==> config.mk <==
export PLATFORM = ihp-sg13g2
export DESIGN_NAME = cdb_arbiter
export DESIGN_NICKNAME = d
export VERILOG_FILES = /design/src/rtl/cdb_arbiter.sv
export SDC_FILE = /design/constraint.sdc
export NUM_CORES = 1
export LEC_CHECK = 0
export ABC_AREA = 1
export BUFFER_PORTS_ARGS = -buffer_cell sg13g2_buf_2
export CAP_MARGIN = 20
export CORE_MARGIN = 22
export CORE_UTILIZATION = 35
export CTS_CLUSTER_DIAMETER = 40
export DETAILED_ROUTE_END_ITERATION = 8
export SLEW_MARGIN = 5
export SYNTH_ARGS = -nofsm -noshare
export SYNTH_HDL_FRONTEND = slang
export SYNTH_SLANG_ARGS = --single-unit
==> constraint.sdc <==
create_clock -name clk -period 4.4 [get_ports clk]
set_input_delay 0.22 -clock clk [delete_from_list [all_inputs] [get_ports clk]]
set_output_delay 0.22 -clock clk [all_outputs]
set_load 0.005 [all_outputs]
==> src/rtl/cdb_arbiter.sv <==
// Common data bus arbiter: per-requester holding FIFOs feed a registered CDB,
// granting the oldest pending result by ROB age relative to the ROB head.
module cdb_arbiter #(
    parameter  int N_REQ          = 3,
    parameter  int ROB_DEPTH_BITS = 4,
    parameter  int FIFO_DEPTH     = 2,
    localparam int SRC_W          = (N_REQ > 1) ? $clog2(N_REQ) : 1
) (
    input  logic                            clk,
    input  logic                            rst_n,
    input  logic                            flush,
    input  logic [ROB_DEPTH_BITS-1:0]       rob_head,
    input  logic [N_REQ-1:0]                req_valid,
    input  logic [N_REQ*ROB_DEPTH_BITS-1:0] req_tag,
    input  logic [N_REQ*32-1:0]             req_value,
    output logic [N_REQ-1:0]                req_ready,
    output logic                            cdb_valid,
    output logic [ROB_DEPTH_BITS-1:0]       cdb_tag,
    output logic [31:0]                     cdb_value,
    output logic [SRC_W-1:0]                cdb_src
);

    localparam int PTR_W = $clog2(FIFO_DEPTH);
    localparam int CNT_W = PTR_W + 1;
    localparam logic [CNT_W-1:0] FULL_CNT = CNT_W'(FIFO_DEPTH);

    typedef logic [ROB_DEPTH_BITS-1:0] tag_t;

    // Holding FIFO storage and bookkeeping, one set per requester.
    tag_t             fifo_tag   [N_REQ][FIFO_DEPTH];
    logic [31:0]      fifo_value [N_REQ][FIFO_DEPTH];
    logic [PTR_W-1:0] wr_ptr     [N_REQ];
    logic [PTR_W-1:0] rd_ptr     [N_REQ];
    logic [CNT_W-1:0] count      [N_REQ];

    tag_t             head_tag   [N_REQ];
    logic [31:0]      head_value [N_REQ];
    logic [N_REQ-1:0] push;
    logic [N_REQ-1:0] pop;

    logic             grant_valid;
    logic [SRC_W-1:0] grant_idx;

    // Handshake: ready comes only from the registered count, never from a same-cycle pop.
    always_comb begin
        for (int i = 0; i < N_REQ; i++) begin
            req_ready[i]  = (count[i] < FULL_CNT) && !flush;
            push[i]       = req_valid[i] && req_ready[i];
            pop[i]        = grant_valid && !flush && (grant_idx == SRC_W'(i));
            head_tag[i]   = fifo_tag[i][rd_ptr[i]];
            head_value[i] = fifo_value[i][rd_ptr[i]];
        end
    end

    // Grant: minimum wrapped age among non-empty FIFOs; strict compare keeps lowest index on ties.
    always_comb begin
        tag_t age;
        tag_t best_age;
        // NOTE: every variable gets a default before any branch so no latch is inferred.
        grant_valid = 1'b0;
        grant_idx   = '0;
        best_age    = '0;
        age         = '0;
        for (int i = 0; i < N_REQ; i++) begin
            age = head_tag[i] - rob_head;
            if (count[i] != '0 && (!grant_valid || age < best_age)) begin
                grant_valid = 1'b1;
                grant_idx   = SRC_W'(i);
                best_age    = age;
            end
        end
    end

    // FIFO data write; push is already blocked during flush.
    // NOTE: storage is not reset -- count gates every read, so contents before the first push never matter.
    always_ff @(posedge clk) begin
        for (int i = 0; i < N_REQ; i++) begin
            if (push[i]) begin
                fifo_tag[i][wr_ptr[i]]   <= req_tag[i*ROB_DEPTH_BITS +: ROB_DEPTH_BITS];
                fifo_value[i][wr_ptr[i]] <= req_value[i*32 +: 32];
            end
        end
    end

    // FIFO pointers and counts; flush empties every FIFO with priority over push and pop.
    // NOTE: sequential state uses non-blocking assignments so all registers update from pre-edge values.
    always_ff @(posedge clk or negedge rst_n) begin
        if (!rst_n) begin
            for (int i = 0; i < N_REQ; i++) begin
                wr_ptr[i] <= '0;
                rd_ptr[i] <= '0;
                count[i]  <= '0;
            end
        end else if (flush) begin
            for (int i = 0; i < N_REQ; i++) begin
                wr_ptr[i] <= '0;
                rd_ptr[i] <= '0;
                count[i]  <= '0;
            end
        end else begin
            for (int i = 0; i < N_REQ; i++) begin
                if (push[i]) wr_ptr[i] <= wr_ptr[i] + 1'b1;
                if (pop[i])  rd_ptr[i] <= rd_ptr[i] + 1'b1;
                case ({push[i], pop[i]})
                    2'b10:   count[i] <= count[i] + 1'b1;
                    2'b01:   count[i] <= count[i] - 1'b1;
                    default: count[i] <= count[i];
                endcase
            end
        end
    end

    // Registered CDB: load the winner's head, or drop valid and hold the payload fields.
    always_ff @(posedge clk or negedge rst_n) begin
        if (!rst_n) begin
            cdb_valid <= 1'b0;
            cdb_tag   <= '0;
            cdb_value <= '0;
            cdb_src   <= '0;
        end else if (flush) begin
            cdb_valid <= 1'b0;
        end else if (grant_valid) begin
            cdb_valid <= 1'b1;
            cdb_tag   <= head_tag[grant_idx];
            cdb_value <= head_value[grant_idx];
            cdb_src   <= grant_idx;
        end else begin
            cdb_valid <= 1'b0;
        end
    end

endmodule

==> results.sh, run 1 <==
export IMPL_path_max_fanout=8
export IMPL_ant_nets=0
export IMPL_area_growth_pct=28.1
export IMPL_worstSetupStartpoint="rd_ptr[1]"
export IMPL_fanout_violations=0
export IMPL_placed_cells=1927
export IMPL_fp_dieW_um=302
export IMPL_synth_area_leaders="dfrbpq_1, nand2_1, o21ai_1"
export IMPL_max_cap_violations=0
export IMPL_max_slew_margin_rel_pct=82.9
export IMPL_postLayoutCoreUtil_pct=45.1
export IMPL_post_synth_cell_area_avg_sq_um=15.4
export IMPL_io_pins=160
export IMPL_grt_overflow=0
export IMPL_gp_congestion=0.502
export IMPL_ys_ff_latch=267
export IMPL_cpMaxStageDelayCell="buf_1"
export IMPL_nets=2107
export IMPL_num_vias=10800
export IMPL_tns_ns=0
export IMPL_crit_required_ns=4.62
export IMPL_diodes=0
export IMPL_timing_final_crit_share_pct=71.9
export IMPL_crit_reg2reg_launch="rd_ptr[1]"
export IMPL_crit_path_end_kind="flop"
export IMPL_post_cts_setup_buffers=0
export IMPL_final_cell_mix="nand2_1, o21ai_1, dfrbpq_1"
export IMPL_synth_comb_area_leader="simple AND/OR/NAND/NOR gates"
export IMPL_nWellTaps=0
export IMPL_slew_violations=0
export IMPL_dieArea_sq_mm=0.0914
export IMPL_crit_type="reg2reg"
export IMPL_p_leak_nw=2450
export IMPL_stdcell_count=2034
export IMPL_initial_core_util_pct=35.2
export IMPL_io_buffer_count=159
export IMPL_wl_per_cell_um=25.1
export IMPL_cts_clk_slew_worst_paths_ns=0.03
export IMPL_slowest_delay_ns=0.26
export IMPL_drive_gt1_share_pct=14.7
export IMPL_peakVddDrop_mv=11.9
export IMPL_synth_simple_area_share_pct=21.1
export IMPL_dp_hpwl_mm=41.6
export IMPL_rsz0062_at_grt="no"
export IMPL_cts_root_buf="buf_8"
export IMPL_grt_pass1_wl_mm=77.1
export IMPL_hold_viol=0
export IMPL_drtIter0Drc=461
export IMPL_worstSetupStartpointType="flop"
export IMPL_die_height_um=302
export IMPL_cts_tree="done"
export IMPL_synthXorXnorAreaFrac_pct=0.746
export IMPL_viasPerCell=5.33
export IMPL_wirelength_mm=51.1
export IMPL_final_common_cell="nand2_1"
export IMPL_max_clock_freq_mhz=316
export IMPL_synth_cell_types=30
export IMPL_nFillCells=4052
export IMPL_cts_sinks=267
export IMPL_grt_pass1_vias=11400
export IMPL_syn_area_sq_mm=0.0234
export IMPL_numCtsBuffers=60
export IMPL_postCtsResizedCells=0
export IMPL_coreArea_sq_mm=0.0664
export IMPL_antenna_found_initial=0
export IMPL_yosysSeqAreaShare_pct=56.0
export IMPL_critPathMostFrequentCell="nand2_2"
export IMPL_num_rows=68
export IMPL_min_from="req_value[20]"
export IMPL_grt_util_all_layers_pct=7.32
export IMPL_period_needed_ns=3.17
export IMPL_hp_class="in2reg"
export IMPL_worstMarginPinSlew_ns=0.428
export IMPL_drc_errors=0
export IMPL_p_per_area_mw_per_mm2=390
export IMPL_synthMuxAreaShare_pct=1.01
export IMPL_arrival_ns=3.38
export IMPL_fin_worst_skew_ns=0.00671
export IMPL_setup_viol=0
export IMPL_clockBufferDepth=3
export IMPL_finalPower_mw=11.7
export IMPL_synth_compound_area_share_pct=14.2
export IMPL_status="complete, no violations"
export IMPL_htreeDepth=3
export IMPL_first_pass_iters=5
export IMPL_insertion_delay_ns=0.33
export IMPL_synthCells=1515
export IMPL_cts_hold_buf=0
export IMPL_yosys_area_top_type="dfrbpq_1"
export IMPL_grt_max_degree=9
export IMPL_yosysWarnings=3
export IMPL_synth_top_cell_area_share_pct=56.0
==> layout make-up <==
class                   instances  area (sq um)  area share [%]
flip-flops and latches        267         13100            43.7
tie cells                     216          1570            5.24
inverters                     146           820            2.74
repair buffers                290          2390            7.99
clock buffers                  82          3220            10.8
multi-input cells            1008          8660            28.9
clock inverters                25           198           0.661
==> critical path: cells and delay by family (launching register included) <==
family | cells | cell delay, ns
buffers and inverters | 9 | 1.38
AND/OR/NAND/NOR | 18 | 1.02
AO/OA/AOI/OAI | 3 | 0.27
flip-flops | 1 | 0.19
XOR/XNOR | 1 | 0.16
==> logic make-up after synthesis <==
logic type             Yosys count
AO/OA/AOI/OAI                  354
XOR/XNOR                        12
buffers and inverters          239
flip-flops                     267
multiplexers                    13
other                            1
AND/OR/NAND/NOR                629
==> synth_stat cells <==
cell / instances
buf_4: 2
inv_1: 144
xor2_1: 5
nor2b_1: 33
a21oi_1: 14
nand3b_1: 1
nor2b_2: 2
buf_2: 11
xnor2_1: 7
buf_16: 1
a22oi_1: 43
nand2_1: 398
dfrbpq_1: 267
a21o_1: 1
nand2b_1: 34
nand3_1: 53
a21oi_2: 6
buf_8: 3
o21ai_1: 290
buf_1: 76
nor2_1: 74
nor2_2: 3
and2_1: 2
mux2_1: 13
nand2b_2: 1
nand4_1: 4
or2_1: 1
inv_8: 2
nand2_2: 23
tiehi: 1
==> layer usage <==
| layer | track usage [%] | routed length (um) | up-vias |
|---|---|---|---|
| Metal2 | 17.2 | 25900 | 4830 |
| Metal5 | 0 | 0 | - |
| Metal3 | 12.5 | 24100 | 140 |
| Metal4 | 0.0711 | 1120 | 0 |
| Metal1 | - | - | 5872 |
==> registers in the layout, indices dropped and copies added (netlist names) <==
register,flops
cdb_src,2
cdb_valid,1
count,6
cdb_value,32
fifo_value,192
rd_ptr,3
fifo_tag,24
cdb_tag,4
wr_ptr,3
==> path summary, 6_finish.rpt <==
path	end	slack, ns	cells after the start
max	cdb_value[20]	1.23	31
min	fifo_value[0][20]	0.08	3
max reg2reg	cdb_value[20]	1.23	31
min reg2reg	fifo_tag[0][21]	0.29	2
max in group asynchronous	cdb_tag[1]	3.30	5
min in group asynchronous	cdb_value[22]	0.11	1
==> metrics by stage <==
stage / hold WS (ns) / setup WS [ns] / area (sq um)
5_1_grt: 0.0374 / 0.939 / 29900
6_report: 0.0779 / 1.23 / 29900
3_5_place_dp: 0.281 / 1.28 / 26500
2_1_floorplan: 0.266 / 2.36 / 24900
4_1_cts: 0.0460 / 1.27 / 29900
3_3_place_gp: 0.274 / 1.38 / 26500
==> power by group <==
group	switching (mW)	total, mW	internal (mW)
clock network	0.951	3.30	2.34
registers	0.426	5.25	4.82
logic	1.93	3.12	1.19
(Power assumes the default switching activity.)
==> inputs of run 2 (changes only) <==
- clock period: 4.4 -> 2.56 ns (I/O delays scaled with it)
==> results.sh, run 2 (synthesis gave the netlist of run 1 again) <==
export IMPL_slew_violations=0
export IMPL_viasPerCell=5.27
export IMPL_worstMarginPinSlew_ns=0.417
export IMPL_fp_dieW_um=302
export IMPL_htreeDepth=3
export IMPL_numCtsBuffers=56
export IMPL_io_pins=160
export IMPL_cts_root_buf="buf_8"
export IMPL_power_share_clock_pct=24.6
export IMPL_max_slew_margin_rel_pct=83.4
export IMPL_clockBufferDepth=3
export IMPL_cts_clk_slew_worst_paths_ns=0.02
export IMPL_wl_per_cell_um=24.7
export IMPL_arrival_ns=2.56
export IMPL_fanout_violations=0
export IMPL_p_leak_nw=2410
export IMPL_wirelength_mm=52.0
export IMPL_path_max_fanout=7
export IMPL_grt_util_all_layers_pct=7.37
export IMPL_largest_register_ffs=192
export IMPL_grt_max_degree=9
export IMPL_first_pass_iters=4
export IMPL_num_rows=68
export IMPL_intPower_mw=13.9
export IMPL_max_cap_violations=0
export IMPL_diodes=0
export IMPL_p_switching_mw=5.63
export IMPL_seqPwrFrac_pct=46.1
export IMPL_r2r_slack_ns=0.19
export IMPL_hold_viol=0
export IMPL_dieArea_sq_mm=0.0914
export IMPL_io_buffer_count=159
export IMPL_grt_pass1_wl_mm=77.4
export IMPL_status="complete, no violations"
export IMPL_die_height_um=302
export IMPL_grt_overflow=0
export IMPL_fin_worst_skew_ns=0.0136
export IMPL_r2r_end="cdb_value[29]"
export IMPL_min_from="req_value[94]"
export IMPL_worstHoldPathCells=3
export IMPL_fin_area_sq_mm=0.0308
export IMPL_cts_tree="done"
export IMPL_drc_errors=0
export IMPL_dp_hpwl_mm=42.1
export IMPL_crit_reg2reg_launch="rd_ptr[1]"
export IMPL_setup_viol=0
export IMPL_area_growth_pct=31.8
export IMPL_crit_required_ns=2.75
export IMPL_timing_final_crit_share_pct=92.8
export IMPL_crit_path_end_kind="flop"
export IMPL_worstSetupStartpointType="flop"
export IMPL_tns_ns=0
export IMPL_nWellTaps=0
export IMPL_dpl_instance_area_sq_mm=0.0267
export IMPL_cts_sinks=267
export IMPL_nets=2198
export IMPL_rr_worst_depth=24
export IMPL_period_needed_ns=2.37
export IMPL_max_clock_freq_mhz=421
export IMPL_gp_congestion=0.508
export IMPL_drive_gt1_share_pct=13.8
export IMPL_grt_pass1_vias=11600
export IMPL_peakVddDrop_mv=14.4
export IMPL_insertion_delay_ns=0.33
export IMPL_final_cell_mix="nand2_1, o21ai_1, dfrbpq_1"
export IMPL_crit_type="reg2reg"
export IMPL_initial_core_util_pct=35.2
export IMPL_min_to="fifo_value[0][158]"
export IMPL_coreArea_sq_mm=0.0664
export IMPL_drtIter0Drc=476
export IMPL_final_common_cell="nand2_1"
export IMPL_p_per_area_mw_per_mm2=636
export IMPL_nFillCells=4009
export IMPL_ant_nets=0
export IMPL_num_vias=11100
export IMPL_combPwrFrac_pct=29.3
export IMPL_switching_share_pct=28.8
export IMPL_antenna_found_initial=0
export IMPL_hp_class="in2reg"
==> run 2: cell types whose count changed in the layout (fill, tap and decap cells not counted), moves of 5 or more <==
cell / previous run / this run
buf_2: 159 / 168
buf_1: 131 / 140
inv_1: 149 / 154
dlygate4sd3_1: 0 / 73
inv_2: 13 / 8
buf_8: 23 / 17
buf_16: 59 / 51
==> run 2: per-layer routing <==
metal	part of all wire (%)	routed length, um	up-vias	track usage (%)
Metal5	0	0	-	0
Metal2	52	26900	4942	17.0
Metal4	1.3	702	0	0.171
Metal1	-	-	6062	-
Metal3	47	24400	124	12.7
==> run 2: worst max-delay path, cell delays in order, from the launching register on <==
cell,delay [ns]
dfrbpq_2,0.26
nand2_1,0.08
o21ai_1,0.05
buf_2,0.11
nand2b_1,0.09
nand2_1,0.07
xor2_1,0.16
nor2_1,0.07
nor2_1,0.08
nor2b_2,0.04
nand2_2,0.03
nand2_2,0.06
nand2_2,0.09
nand2_2,0.07
nand2_2,0.05
nand2_2,0.04
nand2_1,0.05
nand2_2,0.06
nand2_2,0.03
nand2_2,0.08
a21oi_1,0.12
buf_8,0.11
buf_1,0.15
a22oi_1,0.16
o21ai_1,0.12
==> run 2: what timing repair did <==
item	CTS	global route
gates resized for setup	0	5
setup buffers	0	7
setup endpoints to repair	0	41
hold buffers	72	1
hold endpoints to repair	131	1
==> run 2: how the worst max path moves through the flow <==
stage	endpoint	startpoint	depth (start not counted)
after CTS	cdb_value[18]	rd_ptr[1]	25
final	cdb_value[29]	rd_ptr[1]	24
after global placement	cdb_value[18]	rd_ptr[1]	25
after floorplan	count[2]	rd_ptr[1]	28
after global routing	cdb_value[29]	rd_ptr[1]	24
after detailed placement	cdb_value[18]	rd_ptr[1]	25
==> run 2: area by class of cell <==
class / instances / area, sq um / share of cell area [%]
Clock buffer: 66 / 2670 / 8.67
Clock inverter: 23 / 167 / 0.542
Inverter: 146 / 820 / 2.66
Multi-Input combinational cell: 1008 / 8670 / 28.2
Sequential cell: 267 / 13100 / 42.5
Tie cell: 216 / 1570 / 5.09
Timing Repair Buffer: 385 / 3810 / 12.4
==> run 2: stage by stage <==
| stage | cells | hold WS [ns] | util, % | total power [mW] | setup slack, ns |
|---|---|---|---|---|---|
| 5_1_grt | 2111 | 0.00235 | 46.4 | 20.6 | -0.0168 |
| 3_5_place_dp | 1942 | 0.281 | 40.2 | 14.6 | 0.0924 |
| 3_3_place_gp | 1942 | 0.276 | 40.2 | 14.5 | 0.153 |
| 6_report | 2111 | 0.0119 | 46.4 | 19.6 | 0.186 |
| 2_1_floorplan | 1730 | 0.225 | - | 12.6 | 0.522 |
| 4_1_cts | 2103 | 0.000532 | 46.2 | 19.6 | 0.0692 |
==> run 2: power groups by stage <==
stage                     Combinational (mW)  Sequential [mW]  Clock [mW]
after floorplan                         3.87             8.76           0
after global placement                  5.42             9.05           0
after detailed placement                5.56             9.07           0
after CTS                               5.68             9.04        4.86
after global routing                    6.42             9.17        5.01
final                                   5.73             9.02        4.82
==> inputs of run 3 (changes only) <==
- clock period: 2.56 -> 2.2 ns (I/O delays scaled with it)
==> results.sh, run 3 (synthesis gave the netlist of run 1 again) <==
export IMPL_fin_worst_skew_ns=0.00553
export IMPL_max_slew_margin_rel_pct=81.9
export IMPL_htreeDepth=4
export IMPL_timing_final_crit_share_pct=107
export IMPL_drtIter0Drc=539
export IMPL_period_needed_ns=2.35
export IMPL_dp_hpwl_mm=42.6
export IMPL_worst_slack_ns=-0.149
export IMPL_wl_per_cell_um=24.7
export IMPL_dpl_instance_area_sq_mm=0.0271
export IMPL_cts_sinks=267
export IMPL_p_leak_nw=2310
export IMPL_numCtsBuffers=74
export IMPL_peakVddDrop_mv=23.9
export IMPL_violations="max-fanout violations, negative setup slack"
export IMPL_dieArea_sq_mm=0.0914
export IMPL_hp_class="in2reg"
export IMPL_worstMarginPinSlew_ns=0.454
export IMPL_largest_register_ffs=192
export IMPL_cpMaxStageDelayCell="dfrbpq_2"
export IMPL_p_per_area_mw_per_mm2=795
export IMPL_rsz0062_at_grt="yes"
export IMPL_holdWs_ns=0.0696
export IMPL_placed_cells=1973
export IMPL_ant_nets=0
export IMPL_stdcell_count=2235
export IMPL_drive_gt1_share_pct=17.8
export IMPL_final_cell_mix="nand2_1, o21ai_1, dfrbpq_1"
export IMPL_arrival_ns=2.63
export IMPL_crit_path_end_kind="flop"
export IMPL_fp_dieW_um=302
export IMPL_grt_pass1_vias=12400
export IMPL_insertion_delay_ns=0.40
export IMPL_wirelength_mm=55.2
export IMPL_crit_reg2reg_launch="rd_ptr[2]"
export IMPL_crit_required_ns=2.48
export IMPL_io_buffer_count=159
export IMPL_gp_congestion=0.500
export IMPL_num_vias=11800
export IMPL_grt_util_all_layers_pct=7.94
export IMPL_cts_tree="done"
export IMPL_viasPerCell=5.28
export IMPL_min_from="req_valid[0]"
export IMPL_first_pass_iters=5
export IMPL_register_area_sq_mm=0.0131
export IMPL_grt_overflow=0
export IMPL_fanout_violations=1
export IMPL_num_rows=68
export IMPL_drc_errors=0
export IMPL_die_height_um=302
export IMPL_nets=2310
export IMPL_path_max_fanout=7
export IMPL_fin_area_sq_mm=0.0339
export IMPL_final_common_cell="nand2_1"
export IMPL_max_cap_violations=0
export IMPL_hold_viol=0
export IMPL_grt_max_degree=17
export IMPL_grt_pass1_wl_mm=83.4
export IMPL_status="complete, but fails checks"
export IMPL_crit_type="reg2reg"
export IMPL_max_clock_freq_mhz=426
export IMPL_nWellTaps=0
export IMPL_clockBufferDepth=3
export IMPL_coreArea_sq_mm=0.0664
export IMPL_worstSetupStartpointType="flop"
export IMPL_area_growth_pct=44.9
export IMPL_tns_ns=-3.70
export IMPL_initial_core_util_pct=35.2
export IMPL_io_pins=160
export IMPL_slowest_delay_ns=0.24
export IMPL_setup_viol=43
export IMPL_nFillCells=3732
export IMPL_diodes=0
export IMPL_multi_input_area_sq_mm=0.00880
export IMPL_slew_violations=0
export IMPL_cts_root_buf="buf_8"
export IMPL_worstSetupStartpoint="rd_ptr[2]"
export IMPL_pre_cts_slack_ns=-0.197
export IMPL_antenna_found_initial=0
export IMPL_cts_clk_slew_worst_paths_ns=0.02
export IMPL_critPathMostFrequentCell="nand2_2"
[run 3: cell type report]
type / count / share of cell area, %
clock buffers: 97 / 12.2
clock inverters: 22 / 0.547
inverters: 146 / 2.43
multi-input cells: 1008 / 26.0
flip-flops and latches: 267 / 38.6
tie cells: 216 / 4.63
repair buffers: 479 / 15.6
[run 3: through the flow]
| step | util [%] | power (mW) |
|---|---|---|
| after floorplan | - | 14.7 |
| after global placement | 40.8 | 17.4 |
| after detailed placement | 40.8 | 17.5 |
| after CTS | 50.7 | 26.6 |
| after global routing | 51.0 | 28.2 |
| final | 51.0 | 26.9 |
[run 3: path summary, 6_finish.rpt]
kind | cells past startpoint | endpoint | slack [ns]
worst max-delay path | 28 | count[2] | -0.15
worst min-delay path | 4 | wr_ptr[2] | 0.07
worst max register to register | 28 | count[2] | -0.15
worst min register to register | 2 | fifo_value[0][118] | 0.28
max in group asynchronous | 4 | wr_ptr[0] | 1.26
min in group asynchronous | 2 | cdb_value[3] | 0.34
[run 3: critical path: cells and delay by family (launching register included)]
| kind | cells | cell delay, ns |
|---|---|---|
| AO/OA/AOI/OAI | 1 | 0.11 |
| buffers and inverters | 4 | 0.37 |
| flip-flops | 1 | 0.24 |
| AND/OR/NAND/NOR | 23 | 1.53 |
[run 3: repair_timing]
| item | 4_1_cts | 5_1_grt |
|---|---|---|
| endpoints found under the hold margin | 219 | 0 |
| endpoints found under the setup margin | 43 | 47 |
| setup buffers | 19 | 14 |
| cloned | 0 | 0 |
| hold buffers | 111 | 0 |
| pin swaps | 38 | 37 |
| resized for setup | 46 | 25 |
[run 3: layer usage]
| metal | GRT usage [%] | routed length [um] | vias to the layer above | share of wire (%) |
|---|---|---|---|---|
| Metal5 | 0 | 0 | - | 0 |
| Metal4 | 0.427 | 2080 | 0 | 3.8 |
| Metal3 | 13.3 | 25300 | 226 | 46 |
| Metal2 | 18.6 | 27800 | 5273 | 50 |
| Metal1 | - | - | 6293 | - |
[run 3: power by group]
part	switching (mW)	internal [mW]
Sequential	0.864	9.65
Combinational	4.35	3.87
Clock	2.17	6.02
Total	7.39	19.5
